==> src/rtl/zorro2_bus_master.sv <==
// zorro2_bus_master
// 68000-style asynchronous bus initiator. It turns single word/byte requests
// from internal engines (RAM clear/test, DMA) into an AS_n/UDS_n/LDS_n/RW_n
// bus cycle. It waits for DTACK_n or BERR_n, then returns read data and status.
//
// Ports
//   CLKCPU, RESET      : clock; synchronous active-high reset
//   REQ, REQ_RW_n, REQ_ADDR[23:1], REQ_UDS, REQ_LDS, REQ_WDATA
//                      : request port, sampled only while READY=1
//   READY, ACK, ERR, RDATA : request status / read data (valid with ACK)
//   A, D_OUT, D_OE, AS_n, UDS_n, LDS_n, RW_n : bus outputs
//   DTACK_n, BERR_n, D_IN                    : bus inputs
//
// Optional build macro BUS_TIMEOUT_EN:
//   - When it is defined, a WAIT that sees neither DTACK_n nor BERR_n for
//     TIMEOUT_CYCLES cycles ends with ERR=1.
//   - When it is undefined, WAIT holds until the responder answers.
module zorro2_bus_master #(
  parameter int TIMEOUT_CYCLES = 64
) (
  input  logic        CLKCPU,
  input  logic        RESET,
  input  logic        REQ,
  input  logic        REQ_RW_n,
  input  logic [22:0] REQ_ADDR,
  input  logic        REQ_UDS,
  input  logic        REQ_LDS,
  input  logic [15:0] REQ_WDATA,
  output logic        READY,
  output logic        ACK,
  output logic        ERR,
  output logic [15:0] RDATA,
  output logic [22:0] A,
  output logic [15:0] D_OUT,
  output logic        D_OE,
  output logic        AS_n,
  output logic        UDS_n,
  output logic        LDS_n,
  output logic        RW_n,
  input  logic        DTACK_n,
  input  logic        BERR_n,
  input  logic [15:0] D_IN
);

  typedef enum logic [2:0] {
    S_IDLE, S_ADDR, S_ASSERT, S_DSTRB, S_WAIT, S_LATCH, S_END
  } state_t;

  state_t      state, state_nx;
  logic        rw_q, uds_q, lds_q, cyc_q, err_q, err_set, timeout;
  logic [22:0] addr_q;
  logic [15:0] wdata_q, rdata_q;
  logic        accept, busy, ds_on;

  assign accept = (state == S_IDLE) && REQ;

`ifdef BUS_TIMEOUT_EN
  localparam int CNT_W = $clog2(TIMEOUT_CYCLES + 1);
  logic [CNT_W-1:0] wait_cnt;

  // Counts completed WAIT cycles; restarts from 0 on every entry to WAIT.
  always_ff @(posedge CLKCPU) begin
    if (RESET || state != S_WAIT)
      wait_cnt <= '0;
    else if (wait_cnt != CNT_W'(TIMEOUT_CYCLES))
      wait_cnt <= wait_cnt + 1'b1;
  end

  assign timeout = (state == S_WAIT) && (wait_cnt == CNT_W'(TIMEOUT_CYCLES));
`else
  assign timeout = 1'b0;
`endif

  always_ff @(posedge CLKCPU) begin
    if (RESET) begin
      state   <= S_IDLE;
      rw_q    <= 1'b1;
      uds_q   <= 1'b0;
      lds_q   <= 1'b0;
      cyc_q   <= 1'b0;
      err_q   <= 1'b0;
      rdata_q <= '0;
    end else begin
      state <= state_nx;
      if (accept) begin
        rw_q  <= REQ_RW_n;
        uds_q <= REQ_UDS;
        lds_q <= REQ_LDS;
        // A request with no byte lane enabled never reaches the bus.
        cyc_q <= REQ_UDS | REQ_LDS;
        err_q <= ~(REQ_UDS | REQ_LDS);
      end else if (err_set) begin
        err_q <= 1'b1;
      end
      // Both lanes are captured regardless of enables; the caller masks.
      if (state == S_LATCH && rw_q)
        rdata_q <= D_IN;
    end
  end

  // Address and write data are pure payload; they are qualified by state.
  always_ff @(posedge CLKCPU) begin
    if (accept) begin
      addr_q  <= REQ_ADDR;
      wdata_q <= REQ_WDATA;
    end
  end

  always_comb begin
    state_nx = state;
    err_set  = 1'b0;
    unique case (state)
      S_IDLE: begin
        if (REQ)
          state_nx = (REQ_UDS | REQ_LDS) ? S_ADDR : S_END;
      end
      S_ADDR:   state_nx = S_ASSERT;
      S_ASSERT: state_nx = rw_q ? S_WAIT : S_DSTRB;
      S_DSTRB:  state_nx = S_WAIT;
      S_WAIT: begin
        // BERR wins over a simultaneous DTACK.
        if (!BERR_n) begin
          state_nx = S_END;
          err_set  = 1'b1;
        end else if (!DTACK_n) begin
          state_nx = S_LATCH;
        end else if (timeout) begin
          state_nx = S_END;
          err_set  = 1'b1;
        end
      end
      S_LATCH:  state_nx = S_END;
      S_END:    state_nx = S_IDLE;
      default:  state_nx = S_IDLE;
    endcase
  end

  // Reads raise the data strobes together with AS_n.
  // Writes raise them one cycle later, after the data has settled.
  assign busy  = (state != S_IDLE);
  assign ds_on = ((state == S_ASSERT) && rw_q) || (state == S_DSTRB) ||
                 (state == S_WAIT) || (state == S_LATCH);

  always_comb begin
    READY = ~busy;
    ACK   = (state == S_END);
    ERR   = (state == S_END) && err_q;
    RDATA = rdata_q;
    A     = (busy && cyc_q) ? addr_q : '0;
    RW_n  = (busy && cyc_q) ? rw_q : 1'b1;
    D_OE  = busy && cyc_q && !rw_q;
    D_OUT = (busy && cyc_q && !rw_q) ? wdata_q : '0;
    AS_n  = !((state == S_ASSERT) || (state == S_DSTRB) ||
              (state == S_WAIT) || (state == S_LATCH));
    UDS_n = !(ds_on && uds_q);
    LDS_n = !(ds_on && lds_q);
  end

endmodule
==> config.mk <==
export PLATFORM = asap7
export DESIGN_NAME = zorro2_bus_master
export DESIGN_NICKNAME = d
export VERILOG_FILES = /design/src/rtl/zorro2_bus_master.sv
export SDC_FILE = /design/constraint.sdc
export NUM_CORES = 1
export LEC_CHECK = 0
export ABC_CLOCK_PERIOD_IN_PS = 280
export BUFFER_PORTS_ARGS = -buffer_cell BUFx2_ASAP7_75t_R
export CAP_MARGIN = 25
export CORE_MARGIN = 2
export CORE_UTILIZATION = 40
export CORNER = TC
export CTS_CLUSTER_SIZE = 16
export DETAILED_ROUTE_END_ITERATION = 8
export GPL_TIMING_DRIVEN = 0
export HOLD_SLACK_MARGIN = 12.0
export PLACE_DENSITY = 0.68
export SYNTH_ARGS = -nofsm -noshare
export SYNTH_HDL_FRONTEND = slang
export SYNTH_SLANG_ARGS = --single-unit
==> constraint.sdc <==
# times in ps, capacitances in fF
create_clock -name CLKCPU -period 280 [get_ports CLKCPU]
set_input_delay 14 -clock CLKCPU [delete_from_list [all_inputs] [get_ports CLKCPU]]
set_output_delay 14 -clock CLKCPU [all_outputs]
set_load 5 [all_outputs]
Word-level counts from Yosys, hierarchy flattened
Cells that the tools add are included.

storage, ports and cells
  register bits = 63
  output and inout bits = 63
  logic and storage cells = 55
  bits of input ports = 63

operators by class
  bitwise logic cells = 3
  reductions and logical operators = 22
  mux-type cells = 13
  eq/ne operators = 8

operators by type and width
  kind                                                                   count
  23-bit 2-to-1 mux                                                      1
  3-bit case mux with 6 select lines                                     1
  16-bit 2-to-1 mux                                                      1
  3-bit 2-to-1 mux                                                       5
  3-bit equality test, second input constant                             3
  1-bit logical AND                                                      8
  3-bit by 2-bit equality test with 1-bit output, second input constant  2
  1-bit logical OR                                                       6
  1-bit 2-to-1 mux                                                       5
  1-bit zero test                                                        4
  3-bit by 1-bit equality test with 1-bit output, second input constant  1
  3-bit zero test                                                        1
  3-bit != test, second input constant                                   1
  3-bit nonzero test                                                     1
  2-bit != test, second input constant                                   1
  1-bit NOT                                                              2
  2-bit AND reduction                                                    1
  2-bit nonzero test                                                     1
  1-bit OR                                                               1

Longest topological paths before layout
Gate-level depths: netlist of run 1.

  depth after elaboration = 7
  depth in mapped cells = 7
  gate-level depth less buffers = 4

Worst setup path before layout of run 1
Ideal clock, no wire load.

  kind = reg2out
  start = register state[0]
  end = output port A[10]
  arrival = 225.1 ps
  setup slack = 40.9 ps
  required time = 266.0 ps
  buffers on the path = 3
  cell stages (with the launch flop) = 7
  cells stage by stage = DFFHQNx1 AND3x1 BUFx6f OR2x2 BUFx3 BUFx4f NOR2x1

between the ends
  cells in the longest elaborated chain, start to end = 3

RTL lines
  element                 line  source
  start, declared         49    state_t state, state_nx;
  start signal, assigned  84    state <= state_nx;
  3-bit nonzero test      140   assign busy = (state != S_IDLE);
  1-bit logical AND       149   A = (busy && cyc_q) ? addr_q : '0;
  23-bit 2-to-1 mux       149
  end, declared           33    output logic [22:0] A,

Every way passes these cells.

Final worst setup path of run 1
  start = register state[2]
  end = output port D_OUT[7]

between the ends
  cells in the longest elaborated chain, start to end = 4

RTL lines
  element                         line  source
  3-bit nonzero test              140
  1-bit logical AND (2 in a row)  152   D_OUT = (busy && cyc_q && !rw_q) ? wdata_q : '0;
  16-bit 2-to-1 mux               152
  end, declared                   34    output logic [15:0] D_OUT,

Every way passes these cells.

==> results of run 1 <==
-- what timing repair did --
action | 4_1_cts | 5_1_grt
pin swaps | 2 | 1
hold buffers | 108 | 74
gates cloned | 3 | 0
setup buffers | 9 | 3
setup endpoints to repair | 43 | 44
gates resized for setup | 150 | 4
endpoints found under the hold margin | 63 | 28
-- logic make-up after synthesis --
family	after synthesis
XOR/XNOR	1
AO/OA/AOI/OAI	73
buffers and inverters	46
AND/OR/NAND/NOR	118
flip-flops	63
-- worst max path at each step --
| stage | to | cells after the start | start | slack (ps) |
|---|---|---|---|---|
| final | D_OUT[7] | 6 | state[2] | 2 |
| after global routing | D_OUT[13] | 6 | state[2] | -13 |
| after CTS | D_OUT[4] | 8 | state[1] | -25 |
| after detailed placement | A[14] | 7 | state[0] | 19 |
| after global placement | A[4] | 7 | state[0] | 18 |
| after floorplan | A[10] | 6 | state[0] | 41 |
-- worst max-delay path, stage by stage, from the launching register on --
cell      delay [ps]
DFFHQNx1          59
AND3x2            28
OR3x1             33
BUFx6f            24
BUFx12f           21
NOR2x1            10
BUFx3             25
-- metrics by stage --
step | hold slack, ps | utilization, % | setup slack (ps) | instance area [µm²] | total power [mW]
2_1_floorplan | 8.71 | - | 40.9 | 40.9 | 1.00
3_3_place_gp | 33.5 | 53.3 | 18.1 | 52.1 | 1.09
5_1_grt | 12.7 | 75.0 | -13.4 | 73.2 | 1.58
4_1_cts | -28.7 | 69.5 | -25.2 | 67.8 | 1.50
3_5_place_dp | 34.2 | 53.3 | 18.8 | 52.1 | 1.09
6_report | 14.3 | 75.0 | 2.20 | 73.2 | 1.53
-- power by group through the flow --
stage / Combinational, mW / Sequential, mW / Clock, mW
after floorplan: 0.460 / 0.544 / 0
after global placement: 0.541 / 0.550 / 0
after detailed placement: 0.544 / 0.550 / 0
after CTS: 0.729 / 0.554 / 0.219
after global routing: 0.785 / 0.566 / 0.227
final: 0.753 / 0.559 / 0.217
-- Yosys cell counts, drive strengths merged --
| cell type | instances | share of area (%) |
|---|---|---|
| NOR2 | 79 | 17 |
| DFFHQN | 63 | 45 |
| AO21 | 44 | 11 |
| INV | 25 | 2.7 |
| NAND2 | 22 | 4.7 |
| BUF | 21 | 7.2 |
| OA211 | 21 | 6.0 |
| AND3 | 5 | 1.1 |
| AND2 | 4 | 1.1 |
| OR2 | 4 | 0.86 |
| OA21 | 3 | 0.75 |
| OR4 | 3 | 0.75 |
| OAI21 | 2 | 0.57 |
| AO32 | 1 | 0.29 |
| AOI21 | 1 | 0.29 |
| AOI221 | 1 | 0.50 |
| OR3 | 1 | 0.21 |
| XNOR2 | 1 | 0.39 |
-- routing by layer --
metal	global-route usage, %	vias up
M1	-	1625
M2	15.1	2073
M3	13.0	260
M4	4.37	56
M5	2.71	0
M6	0	0
M7	0	-
-- final cells by class --
| cell class | instances | area share (%) |
|---|---|---|
| timing repair buffer | 321 | 36.7 |
| multi-input combinational | 192 | 27.4 |
| sequential | 63 | 25.1 |
| buffer | 17 | 3.76 |
| tap | 72 | 2.87 |
| clock buffer | 15 | 2.59 |
| inverter | 25 | 1.59 |
-- flip-flops by register name, indices dropped and copies added, names as in the netlist --
signal	count
state	3
err_q	1
wdata_q	16
cyc_q	1
addr_q	23
rw_q	1
uds_q	1
lds_q	1
RDATA	16
==> impl_metrics.yaml, run 1 <==
timing:
  skew_ps: 4.62
  hold_viol: 0
  grt_setup_unrepaired: "yes"
  tns_ps: 0
  relSlewSlack_pct: 85.4
  min_period_ps: 278
  tightest_slew_ps: 46.7
  finalCritPeriodShare_pct: 99.2
  finalMaxSlewViolations: 0
  fmax_mhz: 3600
  setup_viol: 0
power:
  p_int_mw: 1.00
  peakVddDrop_v: 0.00873
  sw_frac_of_total_pct: 34.6
  p_per_area_mw_per_mm2: 20900
  p_clk_share_pct: 14.2
  pwr-share-seq_pct: 36.6
  p_sw_mw: 0.529
  combPwrFrac_pct: 49.2
  p_leak_nw: 79.7
global_route:
  overflow: 0
  grt_pass1_wl_um: 1820
  grt_start_max_net_pins: 11
  grt_pass1_vias: 3605
  grt_usage_pct: 7.15
logic_synthesis:
  syn_area_per_cell_um2: 0.136
  synth_fp_nets: 364
  synthSimpleGateAreaFrac_pct: 25.6
  ys_warn_count: 1
  yosysUniqueCellTypes: 25
  ys_seq_elements: 63
  synth_comb_area_leader: "simple AND/OR/NAND/NOR gates"
  syn_inst: 301
  synth_compound_area_share_pct: 19.2
  synth-seq-area-share_pct: 45.0
  synth_area_um2: 40.9
  synthXorXnorAreaFrac_pct: 0.392
  synth_fa_ha_area_share_pct: 0
clocking:
  clockBufferDepth: 2
  cts_tree: "built"
  h-tree-depth: 3
  insertion_delay_ps: 61
  clock-sinks: 63
  root_buffer: "BUFx2"
  clk_pin_slew_ps: 30
  cts_buffers: 9
drt:
  wl_per_cell_um: 1.80
  drtPass1Iterations: 3
  drtAntennaViolNets: 0
  drt_iter0_drc: 52
  dr_total_vias: 4014
  drc: 0
  highest_layer: "M5"
  wl_m4_um: 158
  wl_m2_um: 474
  postRouteWirelength_um: 1270
  dr_wl_m3_um: 577
  via_per_inst: 5.69
cells_and_area:
  layout_common_cells: "277 x BUFx2, 63 x DFFHQNx1, 53 x NOR2x1"
  diodes: 0
  final-instance-count-excl-fill: 705
  fin_nets: 692
  final_common_cell: "BUFx2"
  fill_cells: 443
  multi_input_area_um2: 20.1
  seq_area_um2: 18.4
  syn_to_final_growth_pct: 79.1
  layout-drive-gt1-share_pct: 71.9
critical_path:
  ff2ff_path_depth: 6
  crit_arrival_ps: 264
  crit_required_ps: 266
  timing.reg2reg.setup_slack_ps: 22
  start_kind: "register"
  r2r-end: "RDATA[7]"
  crit_type: "register to output port"
  end_kind: "output port"
  timing.rr.start: "state[1]"
  cp_max_fo: 6
placement:
  gp_congestion: 0.547
  io_buffers: 125
  dp.cells: 498
  place_hpwl_um: 791
die:
  die_area_um2: 199
  io_pins: 126
  num_rows: 36
  die-width_um: 14.1
  start_util_pct: 41.9
  die_h_um: 14.1
  core_um2: 97.6
hold_path:
  min_to: "state[2]"
  hp-start: "DTACK_n"
  min_path_cells: 5
  hp-class: "input port to register"
job:
  maxCapViolCount: 0
run_status:
  status: "finished clean"
No activity file was read; power rests on OpenSTA's default activity.
==> inputs of run 2 (changes only) <==
--- a/config.mk
+++ b/config.mk
@@ -5,7 +5,7 @@
 export SDC_FILE = /design/constraint.sdc
 export NUM_CORES = 1
 export LEC_CHECK = 0
-export ABC_CLOCK_PERIOD_IN_PS = 280
+export ABC_CLOCK_PERIOD_IN_PS = 350
 export BUFFER_PORTS_ARGS = -buffer_cell BUFx2_ASAP7_75t_R
 export CAP_MARGIN = 25
 export CORE_MARGIN = 2
==> constraint.sdc (replaced) <==
# times in ps, capacitances in fF
create_clock -name CLKCPU -period 350 [get_ports CLKCPU]
set_input_delay 17.5 -clock CLKCPU [delete_from_list [all_inputs] [get_ports CLKCPU]]
set_output_delay 17.5 -clock CLKCPU [all_outputs]
set_load 5 [all_outputs]
==> impl_metrics.yaml, run 2 (synthesis gave the netlist of run 1 again) <==
hold_path:
  hp-class: "input port to register"
cells_and_area:
  final_common_cell: "BUFx2"
  largest_register_ffs: 23
  diodes: 0
  layout_common_cells: "314 x BUFx2, 79 x NOR2x1, 62 x DFFHQNx1"
  final-instance-count-excl-fill: 689
  fin_nets: 676
  finish.instance_area_um2: 66.9
  largest_register: "addr_q"
  syn_to_final_growth_pct: 63.6
  layout-drive-gt1-share_pct: 66.6
placement:
  io_buffers: 125
  dp.cells: 498
  place_hpwl_um: 791
  dpl_worst_slack_ps: 85.3
  gp_congestion: 0.547
  dpl_cell_area_um2: 52.1
drt:
  wl_m4_um: 155
  wl_per_cell_um: 1.70
  drtAntennaViolNets: 0
  postRouteWirelength_um: 1170
  drc: 0
  dr_total_vias: 3870
  dr_wl_m3_um: 503
  wl_m2_um: 451
  drt_iter0_drc: 64
  via_per_inst: 5.62
  drtPass1Iterations: 4
die:
  die-width_um: 14.1
  die_h_um: 14.1
  core_um2: 97.6
  io_pins: 126
  die_area_um2: 199
  start_util_pct: 41.9
  num_rows: 36
power:
  combPwrFrac_pct: 47.4
  p_per_area_mw_per_mm2: 17200
  p_clk_share_pct: 15.1
  p_int_mw: 0.764
  peakVddDrop_v: 0.00668
  p_sw_mw: 0.384
  sw_frac_of_total_pct: 33.5
  p_leak_nw: 64.6
  pwr-share-seq_pct: 37.5
clocking:
  clockBufferDepth: 2
  cts_tree: "built"
  clock-sinks: 63
  clk_pin_slew_ps: 33
  cts_buffers: 9
  insertion_delay_ps: 61
  h-tree-depth: 3
  root_buffer: "BUFx2"
timing:
  skew_ps: 4.79
  setup_viol: 0
  min_period_ps: 331
  fmax_mhz: 3020
  grt_setup_unrepaired: "no"
  hold_viol: 0
  tns_ps: 0
  finalCritPeriodShare_pct: 94.5
  relSlewSlack_pct: 85.1
  worst_slack_ps: 19.4
  tightest_slew_ps: 47.7
  timing.hold.ws_ps: 16.4
  finalMaxSlewViolations: 0
critical_path:
  crit_required_ps: 333
  crit_arrival_ps: 313
  cp_max_fo: 10
  start_kind: "register"
  end_kind: "output port"
  crit_type: "register to output port"
global_route:
  grt_usage_pct: 6.55
  grt_start_max_net_pins: 11
  grt_pass1_vias: 3479
  overflow: 0
  grt_pass1_wl_um: 1680
job:
  maxCapViolCount: 0
run_status:
  status: "finished clean"
## run 2: cell count changes in the layout (fill, tap and decap cells not counted), moves of 2 or more
cell	previous run	this run
BUFx2	277	314
INVx1	22	24
NOR2x1	53	79
NOR2x2	26	0
INVx3	2	0
BUFx6f	30	5
BUFx3	27	7
BUFx12f	12	5
## run 2: layout make-up
cell class	count	area, µm²
Inverter	25	1.11
Fill cell	525	30.7
Tap cell	72	2.10
Timing Repair Buffer	301	21.9
Clock buffer	15	1.90
Multi-Input combinational cell	192	18.5
Buffer	21	2.99
Sequential cell	63	18.4
## run 2: worst paths after layout
| kind | end | start | slack (ps) | cells past startpoint |
|---|---|---|---|---|
| hold / removal | RDATA[12] | D_IN[12] | 16 | 4 |
| setup reg to reg | RDATA[7] | state[1] | 83 | 7 |
| hold reg to reg | cyc_q | cyc_q | 81 | 2 |
| setup / recovery | A[11] | state[2] | 19 | 8 |
## run 2: what timing repair did
action,4_1_cts,5_1_grt
endpoints found under the hold margin,61,27
resized for setup,0,3
hold buffers,105,71
setup endpoints to repair,0,14
setup buffers,0,0
## run 2: power groups by stage
stage	clock [mW]	combinational, mW	sequential [mW]
final	0.173	0.545	0.431
after global routing	0.181	0.570	0.436
after CTS	0.175	0.512	0.430
after detailed placement	0	0.435	0.440
after global placement	0	0.433	0.440
after floorplan	0	0.368	0.435
## run 2: metal layers
layer	GRT usage (%)	share of wire, %
M5	2.77	5.2
M6	0	0
M2	13.8	38
M7	0	0
M4	4.33	13
M3	11.5	43
## run 2: critical path, stage by stage, from the launching register on
cell      delay, ps
DFFHQNx1         55
BUFx3            27
AND3x1           30
BUFx6f           22
OR2x2            20
BUFx3            24
BUFx6f           27
NOR2x1           14
BUFx2            30
## run 2: stage by stage
stage               utilization, %  power (mW)
finish                        68.5        1.15
global route                  68.5        1.19
CTS                           63.1        1.12
detailed placement            53.3       0.875
global placement              53.3       0.872
floorplan                        -       0.803
==> inputs of run 3 (changes only) <==
--- a/config.mk
+++ b/config.mk
@@ -6,16 +6,15 @@
 export NUM_CORES = 1
 export LEC_CHECK = 0
 export ABC_CLOCK_PERIOD_IN_PS = 350
-export BUFFER_PORTS_ARGS = -buffer_cell BUFx2_ASAP7_75t_R
 export CAP_MARGIN = 25
 export CORE_MARGIN = 2
 export CORE_UTILIZATION = 40
 export CORNER = TC
 export CTS_CLUSTER_SIZE = 16
 export DETAILED_ROUTE_END_ITERATION = 8
+export DONT_BUFFER_PORTS = 1
 export GPL_TIMING_DRIVEN = 0
 export HOLD_SLACK_MARGIN = 12.0
-export PLACE_DENSITY = 0.68
 export SYNTH_ARGS = -nofsm -noshare
 export SYNTH_HDL_FRONTEND = slang
 export SYNTH_SLANG_ARGS = --single-unit
==> impl_metrics.yaml, run 3 (synthesis gave the netlist of run 1 again) <==
timing:
  tns_ps: 0
  tightest_slew_ps: 55.8
  hold_viol: 17
  setup_viol: 0
  finalCritPeriodShare_pct: 94.9
  grt_setup_unrepaired: "no"
  relSlewSlack_pct: 82.6
  timing.hold.ws_ps: -8.15
  fmax_mhz: 3010
  skew_ps: 5.47
  finalMaxSlewViolations: 0
  min_period_ps: 332
clocking:
  cts_buffers: 9
  cts_tree: "built"
  clk_pin_slew_ps: 35
  clockBufferDepth: 2
  h-tree-depth: 3
  root_buffer: "BUFx2"
  clock-sinks: 63
  insertion_delay_ps: 63
global_route:
  grt_pass1_vias: 2878
  grt_usage_pct: 5.97
  overflow: 0
  grt_start_max_net_pins: 13
  grt_pass1_wl_um: 1500
critical_path:
  end_kind: "output port"
  cp_max_fo: 10
  crit_type: "register to output port"
  startpoint: "state[1]"
  crit_arrival_ps: 315
  crit_required_ps: 333
  start_kind: "register"
  timing.rr.start: "state[1]"
drt:
  wl_per_cell_um: 1.87
  drc: 0
  via_per_inst: 5.76
  drt_iter0_drc: 76
  drtAntennaViolNets: 0
  postRouteWirelength_um: 1110
  dr_total_vias: 3429
  drtPass1Iterations: 3
cells_and_area:
  largest_register_ffs: 23
  layout-drive-gt1-share_pct: 60.6
  fill_cells: 491
  final-instance-count-excl-fill: 595
  largest_register: "addr_q"
  final_common_cell: "BUFx2"
  diodes: 0
  layout_common_cells: "216 x BUFx2, 79 x NOR2x1, 62 x DFFHQNx1"
  syn_to_final_growth_pct: 49.2
  fin_nets: 581
placement:
  gp_congestion: 0.557
  io_buffers: 0
  place_hpwl_um: 736
  dp.cells: 373
die:
  die_h_um: 14.1
  die-width_um: 14.1
  die_area_um2: 199
  num_rows: 36
  start_util_pct: 41.9
  core_um2: 97.6
  io_pins: 126
run_status:
  status: "finished, violations left"
  violations: "negative hold slack"
power:
  peakVddDrop_v: 0.00659
  power_mw: 1.20
  p_per_area_mw_per_mm2: 19700
  p_leak_nw: 56.5
hold_path:
  hp-class: "input port to register"
  hp-start: "REQ_ADDR[1]"
job:
  maxCapViolCount: 0
==> run 3: cell types whose count changed in the layout (fill, tap and decap cells not counted) <==
cell	delta
BUFx10	-1
BUFx2	-98
BUFx24	+3
BUFx3	+2
BUFx4f	+1
BUFx6f	-2
INVx6	+1
==> run 3: layer usage <==
layer | GRT usage, % | share of wire [%] | routed length [µm]
M3 | 10.4 | 44 | 486
M5 | 2.46 | 5.8 | 64
M2 | 12.3 | 37 | 414
M4 | 4.47 | 13 | 144
M6 | 0 | 0 | 0
M7 | 0 | 0 | 0
==> run 3: power by group <==
| part | leakage, nW | internal [mW] | total, mW | switching (mW) |
|---|---|---|---|---|
| combinational | 38.0 | 0.285 | 0.522 | 0.237 |
| sequential | 14.3 | 0.363 | 0.429 | 0.0668 |
| clock | 4.25 | 0.164 | 0.250 | 0.0852 |
| total | 56.5 | 0.812 | 1.20 | 0.389 |
==> run 3: layout make-up <==
type / instances / area (µm²) / area share [%]
Multi-Input combinational cell: 192 / 18.5 / 30.3
Sequential cell: 63 / 18.4 / 30.2
Timing Repair Buffer: 206 / 15.0 / 24.7
Buffer: 21 / 2.93 / 4.81
Clock buffer: 15 / 2.81 / 4.62
Tap cell: 72 / 2.10 / 3.44
Inverter: 25 / 1.11 / 1.82
Clock inverter: 1 / 0.117 / 0.191
==> run 3: path summary, 6_finish.rpt <==
kind / end / slack, ps / cells after the start
setup / recovery: D_OUT[14] / 18 / 7
hold / removal: addr_q[1] / -8 / 3
hold reg to reg: cyc_q / 81 / 2
setup reg to reg: err_q / 79 / 9
==> run 3: repair_timing <==
item / CTS / global route
endpoints found under the hold margin: 63 / 63
setup endpoints to repair: 0 / 16
setup buffers: 0 / 2
hold buffers: 102 / 102
gates resized for setup: 0 / 1
==> run 3: worst max-delay path: stages, from the launching register on <==
cell and delay [ps]:
DFFHQNx1 58, BUFx6f 25, AND3x1 20, BUFx6f 24
OR3x1 34, BUFx6f 24, BUFx12f 25, NOR2x1 32
==> run 3: per-stage QoR <==
stage                     cell area, µm²  utilization [%]  setup WS [ps]  hold slack, ps
after floorplan                     40.9                -            107            12.2
after global placement              43.0             44.0           89.2            13.0
after detailed placement            43.0             44.0           89.1            13.3
after CTS                           53.3             54.6           12.5           -37.6
after global routing                61.0             62.4           1.97           -14.1
final                               61.0             62.4           17.9           -8.15
